===== config.mk =====
export PLATFORM = asap7
export DESIGN_NAME = alu_pipe
export DESIGN_NICKNAME = d
export VERILOG_FILES = /design/src/rtl/alu_pipe.sv
export SDC_FILE = /design/constraint.sdc
export NUM_CORES = 1
export LEC_CHECK = 0
export ABC_AREA = 1
export BUFFER_PORTS_ARGS = -buffer_cell BUFx4_ASAP7_75t_R
export CAP_MARGIN = 15
export CORE_UTILIZATION = 40
export CORNER = BC
export DETAILED_ROUTE_END_ITERATION = 12
export HOLD_SLACK_MARGIN = 15.0
export PLACE_DENSITY_LB_ADDON = 0.05
export SYNTH_ARGS = -nofsm -noshare
export SYNTH_HDL_FRONTEND = slang
export SYNTH_SLANG_ARGS = --single-unit

===== constraint.sdc =====
# times in ps, capacitances in fF
create_clock -name clk -period 570 [get_ports clk]
set_input_delay 114 -clock clk [delete_from_list [all_inputs] [get_ports clk]]
set_output_delay 114 -clock clk [all_outputs]
set_load 2 [all_outputs]

===== src/rtl/alu_pipe.sv =====
// rtl/alu_pipe.sv - registered ALU with valid/ready handshake and stored carry
module alu_pipe #(
  parameter int WIDTH = 8
) (
  input  logic             clk,
  input  logic             rst,
  input  logic             in_valid,
  output logic             in_ready,
  input  logic [WIDTH-1:0] a,
  input  logic [WIDTH-1:0] b,
  input  logic [3:0]       alu_sel,
  input  logic             flag_clr,
  output logic             out_valid,
  input  logic             out_ready,
  output logic [WIDTH-1:0] result,
  output logic [3:0]       nzvc,
  output logic             carry_q
);

  typedef enum logic [3:0] {
    OP_ADD = 4'd0,  OP_INC = 4'd1,  OP_SUB = 4'd2,  OP_DEC = 4'd3,
    OP_AND = 4'd4,  OP_OR  = 4'd5,  OP_XOR = 4'd6,  OP_NOT = 4'd7,
    OP_ADC = 4'd8,  OP_SBC = 4'd9,  OP_SHL = 4'd10, OP_SHR = 4'd11,
    OP_ASR = 4'd12, OP_ROL = 4'd13, OP_ROR = 4'd14, OP_CMP = 4'd15
  } op_e;

  localparam logic [WIDTH-1:0] ONE = {{(WIDTH-1){1'b0}}, 1'b1};

  logic             accept;
  logic             cin;
  logic [WIDTH-1:0] add_opb;
  logic [WIDTH-1:0] sub_opb;
  logic             add_cin;
  logic             sub_cin;
  logic [WIDTH:0]   add_full;
  logic [WIDTH:0]   sub_full;
  logic             add_v;
  logic             sub_v;
  logic [WIDTH-1:0] res_c;
  logic [WIDTH-1:0] flag_val;
  logic             v_c;
  logic             c_c;

  // Single output slot: accept only when the slot is empty or draining this cycle.
  assign in_ready = !out_valid | out_ready;
  assign accept   = in_valid & in_ready;
  // A same-cycle clear means the op must see carry-in 0.
  assign cin      = flag_clr ? 1'b0 : carry_q;

  // Shared adder and subtractor; INC/DEC reuse them with a constant 1 operand.
  always_comb begin
    add_opb  = (alu_sel == OP_INC) ? ONE : b;
    sub_opb  = (alu_sel == OP_DEC) ? ONE : b;
    add_cin  = (alu_sel == OP_ADC) ? cin : 1'b0;
    sub_cin  = (alu_sel == OP_SBC) ? cin : 1'b0;
    add_full = {1'b0, a} + {1'b0, add_opb} + {{WIDTH{1'b0}}, add_cin};
    sub_full = {1'b0, a} - {1'b0, sub_opb} - {{WIDTH{1'b0}}, sub_cin};
    add_v    = (a[WIDTH-1] == add_opb[WIDTH-1]) && (add_full[WIDTH-1] != a[WIDTH-1]);
    sub_v    = (a[WIDTH-1] != sub_opb[WIDTH-1]) && (sub_full[WIDTH-1] != a[WIDTH-1]);
  end

  // Opcode decode: result value, the value N/Z are taken from, and V/C.
  always_comb begin
    res_c    = '0;
    flag_val = '0;
    v_c      = 1'b0;
    c_c      = 1'b0;
    case (op_e'(alu_sel))
      OP_ADD, OP_INC, OP_ADC: begin
        res_c = add_full[WIDTH-1:0];
        v_c   = add_v;
        c_c   = add_full[WIDTH];
      end
      OP_SUB, OP_DEC, OP_SBC: begin
        res_c = sub_full[WIDTH-1:0];
        v_c   = sub_v;
        c_c   = sub_full[WIDTH];
      end
      OP_CMP: begin
        res_c    = a;
        flag_val = sub_full[WIDTH-1:0];
        v_c      = sub_v;
        c_c      = sub_full[WIDTH];
      end
      OP_AND: res_c = a & b;
      OP_OR:  res_c = a | b;
      OP_XOR: res_c = a ^ b;
      OP_NOT: res_c = ~a;
      OP_SHL: begin
        res_c = {a[WIDTH-2:0], 1'b0};
        c_c   = a[WIDTH-1];
      end
      OP_SHR: begin
        res_c = {1'b0, a[WIDTH-1:1]};
        c_c   = a[0];
      end
      OP_ASR: begin
        res_c = {a[WIDTH-1], a[WIDTH-1:1]};
        c_c   = a[0];
      end
      OP_ROL: begin
        res_c = {a[WIDTH-2:0], a[WIDTH-1]};
        c_c   = a[WIDTH-1];
      end
      OP_ROR: begin
        res_c = {a[0], a[WIDTH-1:1]};
        c_c   = a[0];
      end
      default: res_c = '0;
    endcase
    if (alu_sel != OP_CMP) flag_val = res_c;
  end

  // Output slot and stored carry; everything holds while stalled.
  always_ff @(posedge clk or posedge rst) begin
    if (rst) begin
      out_valid <= 1'b0;
      result    <= '0;
      nzvc      <= 4'b0000;
      carry_q   <= 1'b0;
    end else if (accept) begin
      out_valid <= 1'b1;
      result    <= res_c;
      nzvc      <= {flag_val[WIDTH-1], (flag_val == '0), v_c, c_c};
      carry_q   <= c_c;
    end else begin
      if (out_valid && out_ready) out_valid <= 1'b0;
      if (flag_clr) carry_q <= 1'b0;
    end
  end

endmodule


==> flow_summary.ini, run 1 <==
[synthesis]
avgSynthCellArea_um2 = 0.106
ys.flop_type = DFFASRHQNx1
yosysTopAreaCell = DFFASRHQNx1
synth_commonest_cells = INVx1, NAND2x1, NOR2x1, AO21x1, OAI21x1
yosysWarningCount = 1
async_reset_ff_share_pct = 100
netlist_area_um2 = 42.0
synth_top_cell_area_share_pct = 12.6
ys_ff_latch = 14
yosysSeqAreaShare_pct = 12.6
yosysMostFrequentCell = INVx1
ys_types = 39
syn_inst = 395
ys_top_cells_by_area = DFFASRHQNx1, NAND2x1, NOR2x1

[placed_design]
dp_cells = 508
place_area_um2 = 47.5
hpwl_um = 836
io_buffers = 39
gp_congestion = 0.572

[clock_network]
cts_max_level = 1
cts_root_buf = BUFx2
post_cts_resized = 0
clk_path_buf_depth = 2
postCtsSetupBuffers = 0
cts_tree = built
clkTransAtPathRegs_ps = 18
ctsHoldBuffers = 0
cts.sinks = 14
clk_latency_ps = 31
numCtsBuffers = 3

[floorplan]
io_pins = 40
die_h_um = 12.2
die_width_um = 12.2
core_um2 = 102
start_util_pct = 41.2
num_rows = 37
dieArea_um2 = 150

[critical_path]
critical_path.max_fanout = 10
cp_num_buf_inv = 3
cp.required_ps = 596
rr_endpoint = nzvc[2]
startpoint = alu_sel[2]
crit_path_end = nzvc[2]
reg2regPathDepth = 21
cpLargestDelayFamily = simple AND/OR/NAND/NOR gates
crit_path_cell_trace = BUFx4 > NOR2x2 > NAND2x2 > NAND2x1 > FAx1 > INVx1 > FAx1 > NAND2x1 > NAND3x1 > AND2x2 > OAI21x1 > OA21x2 > FAx1 > BUFx3 > NOR3x1 > NAND2x1 > NOR2x1 > NAND2x1 > AOI21x1 > NAND2x2 > NOR3x1 > NOR2x1 > OAI21x1
cp_slowest_cell = NAND2x2
start_kind = input pin
cpPeakStageDelay_ps = 34
regToRegStartpoint = carry_q
crit_cells = 23
path_class = input pin to flip-flop
crit_top_cell = NAND2x1
reg2reg_slack_ps = 167
crit_path_end_kind = flip-flop
arrival_ps = 518

[min_path]
min_path_type = flip-flop to flip-flop

[routing]
drtIter0Drc = 37
route.m3.wl_um = 493
wire_per_inst_um = 1.89
drc = 0
vias = 3245
m4_length_um = 56
final_antenna_net_count = 0
m2Wirelength_um = 401
drt-pass1-iter-count = 4
via_per_inst = 6.34
totalWireLength_um = 967

[layout]
diodes = 0
nets = 468
stdcell_area_um2 = 47.9
syn_to_final_growth_pct = 14.0
instances_no_fill = 512
drive_gt1_share_pct = 24.0

[power]
p_per_area_nw_per_um2 = 4320
total_leakage_power_nw = 28.2
vdd_ir_drop_max_v = 0.00157

[sta]
final-max-slew-violation-count = 0
post-route-period-util_pct = 86.3
period_needed_ps = 492
tightest_slew_ps = 85.8
slew_headroom_pct = 73.2
rsz0062_at_grt = no
whs_ps = 39.3
finalSetupTns_ps = 0
hold_violations = 0
clock.fmax_ghz = 2.03
fin_skew_ps = 2.25
final-setup-viol-count = 0

[global_route]
grt_usage_pct = 7.98
grt_pass1_wl_um = 1530
grt_max_degree = 18
grt_pass1_vias = 3017
grt-ovfl-total = 0

[run_status]
status = finished, final reports clean

[flow_run]
maxCapViolCount = 0
metal layers:
metal	global-route usage, %	part of all wire (%)
M7	0	0
M6	0	0
M5	1.24	1.7
M4	1.52	5.8
M3	17.1	51
M2	18.5	41
state kept, by name, indices dropped and copies added, names as in the netlist:
signal	count
result	8
nzvc	4
carry_q	1
out_valid	1
stage by stage:
| step | setup slack [ps] | util [%] | power (mW) |
|---|---|---|---|
| 3_3_place_gp | 56.0 | 46.5 | 0.182 |
| 3_5_place_dp | 48.5 | 46.5 | 0.182 |
| 2_1_floorplan | 52.6 | - | 0.153 |
| 6_report | 77.9 | 46.9 | 0.207 |
| 4_1_cts | 81.4 | 46.9 | 0.208 |
| 5_1_grt | 66.5 | 46.9 | 0.216 |
cells by family after synthesis:
logic type / synth area share (%)
simple gates: 38.4
compound gates: 30.9
buf+inv: 10.2
xor+xnor: 5.49
flops: 12.6
fa+ha+maj: 2.26
other cells: 0.104
how the worst min path moves through the flow:
stage,from,to,slack (ps),depth (start not counted)
global route,nzvc[3],nzvc[3],41,1
CTS,nzvc[3],nzvc[3],40,1
floorplan,nzvc[3],nzvc[3],38,1
global placement,nzvc[3],nzvc[3],39,1
finish,nzvc[3],nzvc[3],39,1
detailed placement,nzvc[3],nzvc[3],40,1
placed cells by master (no fill, tap or decap), drive strengths merged:
cell and instances:
AND2 19, AND3 13, AND4 1, AO21 40, AO22 4, AO221 1, AOI21 24, AOI211 2
AOI22 6, AOI221 1, BUF 44, DFFASRHQN 14, FA 4, INV 65, MAJ 1, NAND2 60
NAND3 7, NOR2 58, NOR3 2, OA21 6, OA211 1, OA22 3, OAI21 28, OAI22 1
OR2 1, OR4 2, OR5 2, TIEHI 14, XNOR2 3, XOR2 11
final cells by class:
type | instances | area [um^2]
clock buffer | 4 | 0.394
fill | 627 | 54.1
inverter | 65 | 2.96
multi-input combinational | 301 | 32.4
sequential | 14 | 5.31
tap | 74 | 2.16
tie | 14 | 0.612
timing repair buffer | 40 | 4.07
power breakdown:
part / leakage, nW / switching (mW) / total [mW] / internal, mW
combinational: 26.3 / 0.0786 / 0.138 / 0.0593
sequential: 1.59 / 0.00416 / 0.0421 / 0.0379
clock: 0.283 / 0.0117 / 0.0266 / 0.0149
No activity file was read; power rests on OpenSTA's default activity.
==> inputs of run 2 (changes only) <==
Settings changed: BUFFER_PORTS_ARGS -buffer_cell BUFx4_ASAP7_75t_R to unset, CORE_UTILIZATION 40 to 39, DONT_BUFFER_PORTS set to 1.
==> flow_summary.ini, run 2 (synthesis gave the netlist of run 1 again) <==
[sta]
tightest_slew_ps = 84.1
post-route-period-util_pct = 81.5
rsz0062_at_grt = no
finalSetupTns_ps = 0
final-max-slew-violation-count = 0
clock.fmax_ghz = 2.15
whs_ps = 39.7
period_needed_ps = 464
fin_skew_ps = 2.19
hold_violations = 0
slew_headroom_pct = 73.7
final-setup-viol-count = 0

[global_route]
grt_pass1_vias = 2888
grt_usage_pct = 8.08
grt_max_degree = 18
grt_pass1_wl_um = 1550
grt-ovfl-total = 0

[power]
p_per_area_nw_per_um2 = 4010
p_total_uw = 175
total_leakage_power_nw = 25.0
vdd_ir_drop_max_v = 0.00142

[critical_path]
path_class = input pin to flip-flop
cpPeakStageDelay_ps = 34
cp_num_buf_inv = 2
critical_path.max_fanout = 10
reg2regPathDepth = 21
crit_path_end_kind = flip-flop
rr_endpoint = nzvc[2]
crit_cells = 22
crit_top_cell = NAND2x1
start_kind = input pin
cpLargestDelayFamily = simple AND/OR/NAND/NOR gates
reg2reg_slack_ps = 166
regToRegStartpoint = carry_q
cp.required_ps = 595
arrival_ps = 490
cp_slowest_cell = NAND2x2
crit_path_cell_trace = NOR2x2 > NAND2x2 > NAND2x1 > FAx1 > INVx1 > FAx1 > NAND2x1 > NAND3x1 > AND2x2 > OAI21x1 > OA21x2 > FAx1 > BUFx3 > NOR3x1 > NAND2x1 > NOR2x1 > NAND2x1 > AOI21x1 > NAND2x2 > NOR3x1 > NOR2x1 > OAI21x1

[min_path]
whs_path_depth = 1
min_to = nzvc[3]
min_path_type = flip-flop to flip-flop
hold_path.startpoint = nzvc[3]

[routing]
totalWireLength_um = 1000
route.m3.wl_um = 499
drtIter0Drc = 24
drt-pass1-iter-count = 3
final_antenna_net_count = 0
wire_per_inst_um = 2.11
m4_length_um = 77
m2Wirelength_um = 399
drc = 0
via_per_inst = 6.55
vias = 3104

[layout]
drive_gt1_share_pct = 16.3
multiInputGateArea_um2 = 32.4
nets = 429
register_area_um2 = 5.31
largest_reg_flops = 8
final_core_util_pct = 41.3
diodes = 0
top_register = result
final_common_cell = INVx1
instances_no_fill = 474
fillers = 618
top_regs = result x8, nzvc x4
syn_to_final_growth_pct = 4.24
final_cell_mix = INVx1, NAND2x1, NOR2x1

[placed_design]
io_buffers = 0
hpwl_um = 855
gp_congestion = 0.548
dp_cells = 471

[clock_network]
cts.sinks = 14
ctsHoldBuffers = 0
numCtsBuffers = 3
cts_tree = built
clk_path_buf_depth = 2
cts_max_level = 1
postCtsSetupBuffers = 0
post_cts_resized = 0
cts_root_buf = BUFx2
clkTransAtPathRegs_ps = 17
clk_latency_ps = 30

[floorplan]
num_rows = 38
die_width_um = 12.4
io_pins = 40
core_um2 = 106
start_util_pct = 39.7
die_h_um = 12.4
dieArea_um2 = 153

[run_status]
status = finished, final reports clean

[flow_run]
maxCapViolCount = 0
-- run 2: changes by cell type in the layout (fill, tap and decap cells not counted) --
cell	delta
BUFx4	-39
BUFx8	-1
-- run 2: area by class of cell --
class | instances | share of cell area (%)
Clock buffer | 3 | 0.500
Inverter | 65 | 6.76
Multi-Input combinational cell | 301 | 73.9
Sequential cell | 14 | 12.1
Tap cell | 76 | 5.06
Tie cell | 14 | 1.40
Timing Repair Buffer | 1 | 0.200
-- run 2: per-layer routing --
metal	GRT usage [%]	share of wire [%]
M2	18.3	40
M3	17.3	50
M4	1.97	7.7
M5	1.39	2.4
M6	0	0
M7	0	0
-- run 2: how the worst max path moves through the flow --
stage / from / to / slack (ps)
floorplan: alu_sel[2] / nzvc[2] / 53
global placement: alu_sel[2] / nzvc[2] / 80
detailed placement: alu_sel[2] / nzvc[2] / 75
CTS: alu_sel[2] / nzvc[2] / 107
global route: alu_sel[2] / nzvc[2] / 89
finish: alu_sel[2] / nzvc[2] / 106
-- run 2: worst reg2reg max path, stage delays in order (launching register included) --
cell and delay, ps:
DFFASRHQNx1 53, NOR2x1 20, AND3x1 23, FAx1 19
INVx1 15, FAx1 27, NAND2x1 20, NAND3x1 15
AND2x2 20, OAI21x1 15, OA21x2 21, FAx1 27
BUFx3 20, NOR3x1 14, NAND2x1 14, NOR2x1 10
NAND2x1 12, AOI21x1 11, NAND2x2 12, NOR3x1 10
NOR2x1 13, OAI21x1 9
-- run 2: power breakdown --
group	total, mW	switching [mW]	internal (mW)
registers	0.0422	0.00424	0.0380
logic	0.115	0.0705	0.0448
clock network	0.0177	0.0106	0.00714
total	0.175	0.0854	0.0899
-- run 2: through the flow --
| step | setup WS [ps] | area (um^2) |
|---|---|---|
| 6_report | 106 | 43.8 |
| 5_1_grt | 88.9 | 43.8 |
| 4_1_cts | 107 | 43.8 |
| 3_5_place_dp | 74.9 | 43.5 |
| 3_3_place_gp | 80.2 | 43.5 |
| 2_1_floorplan | 52.6 | 42.5 |
==> inputs of run 3 (changes only) <==
Clock period 570 ps to 479 ps, I/O delays scaled along.
==> flow_summary.ini, run 3 (synthesis gave the netlist of run 1 again) <==
[clock_network]
clk_path_buf_depth = 2
cts_tree = built
postCtsSetupBuffers = 0
cts_max_level = 1
numCtsBuffers = 3
cts.sinks = 14
cts_root_buf = BUFx2
ctsHoldBuffers = 0
clkTransAtPathRegs_ps = 18
clk_latency_ps = 30
post_cts_resized = 0

[critical_path]
cpPeakStageDelay_ps = 30
crit_path_end_kind = flip-flop
crit_path_cell_trace = INVx2 > NOR2x1 > AND3x1 > FAx1 > INVx1 > FAx1 > NAND2x1 > NAND3x1 > AND2x2 > OAI21x1 > OA21x2 > FAx1 > BUFx3 > NOR3x1 > NAND2x1 > NOR2x1 > NAND2x1 > AOI21x1 > NAND2x2 > NAND2x1 > NAND3x1 > OAI21x1
cp_slowest_cell = FAx1
cp.required_ps = 496
crit_top_cell = NAND2x1
critical_path.max_fanout = 5
cpLargestDelayFamily = simple AND/OR/NAND/NOR gates
start_kind = input pin
arrival_ps = 440
path_class = input pin to flip-flop
cp_num_buf_inv = 3

[routing]
vias = 3149
final_antenna_net_count = 0
drt-pass1-iter-count = 2
drc = 0
totalWireLength_um = 970
via_per_inst = 6.60
wire_per_inst_um = 2.03
drtIter0Drc = 42

[global_route]
top_usage_layer = M2
grt_usage_pct = 7.82
grt_max_degree = 18
use_m4_pct = 1.42
grt-ovfl-total = 0
grt_pass1_vias = 2882
use_m2_pct = 18.8
grt_pass1_wl_um = 1510
use_m3_pct = 16.2

[layout]
top_register = result
top_regs = result x8, nzvc x4
final_common_cell = INVx1
nets = 432
final_cell_mix = INVx1, NOR2x1, NAND2x1
syn_to_final_growth_pct = 5.00
largest_reg_flops = 8
final_core_util_pct = 41.7
drive_gt1_share_pct = 17.2
diodes = 0

[power]
p_total_uw = 209
total_leakage_power_nw = 25.4
p_per_area_nw_per_um2 = 4740
vdd_ir_drop_max_v = 0.00177

[placed_design]
gp_congestion = 0.539
hpwl_um = 833
io_buffers = 0

[floorplan]
num_rows = 38
start_util_pct = 39.7
die_width_um = 12.4
dieArea_um2 = 153
die_h_um = 12.4
core_um2 = 106
io_pins = 40

[sta]
period_needed_ps = 423
tightest_slew_ps = 84.8
clock.fmax_ghz = 2.36
fin_skew_ps = 1.40
post-route-period-util_pct = 88.3
rsz0062_at_grt = no
final-max-slew-violation-count = 0
final-setup-viol-count = 0
slew_headroom_pct = 73.5
hold_violations = 0

[run_status]
status = finished, final reports clean

[flow_run]
maxCapViolCount = 0

[min_path]
min_path_type = flip-flop to flip-flop
run 3: cell count changes in the layout (fill, tap and decap cells not counted):
cell	before	now
BUFx3	1	4
NAND2x2	7	8
NAND2x1	53	52
run 3: layout make-up:
type	instances	area, um^2
fillers	614	61.7
multi-input cells	301	32.4
flip-flops and latches	14	5.31
inverters	65	2.96
well taps	76	2.22
tie cells	14	0.612
repair buffers	4	0.350
clock buffers	3	0.219
run 3: worst paths after layout:
| check | start | end | slack (ps) | cells after the start |
|---|---|---|---|---|
| worst min-delay path | nzvc[3] | nzvc[3] | 40 | 1 |
| worst max-delay path | alu_sel[3] | nzvc[2] | 56 | 22 |
| worst min register to register | nzvc[3] | nzvc[3] | 40 | 1 |
| min in group asynchronous | rst | carry_q | 69 | 1 |
| max in group asynchronous | rst | result[2] | 395 | 1 |
| worst max register to register | carry_q | nzvc[2] | 74 | 21 |
run 3: report_power, final:
part / switching (mW) / internal, mW / leakage, nW
Sequential: 0.00503 / 0.0451 / 1.59
Clock: 0.0128 / 0.00850 / 0.130
Combinational: 0.0840 / 0.0537 / 23.7
run 3: metrics by stage:
| step | hold WS, ps | setup WS [ps] | TNS [ps] | instance area (um^2) | cells |
|---|---|---|---|---|---|
| finish | 39.6 | 56.1 | 0 | 44.1 | 477 |
| global route | 41.9 | 38.8 | 0 | 44.1 | 477 |
| CTS | 39.9 | 54.6 | 0 | 44.1 | 477 |
| detailed placement | 39.8 | 22.5 | 0 | 43.9 | 474 |
| global placement | 39.8 | 28.6 | 0 | 43.9 | 474 |
| floorplan | 37.9 | -9.02 | -9.02 | 42.8 | 408 |
run 3: per-layer routing:
layer  vias up  wire, um
M7           -         0
M6           0         0
M5           0        21
M4          20        68
M3         131       479
M2        1736       401
M1        1262         -
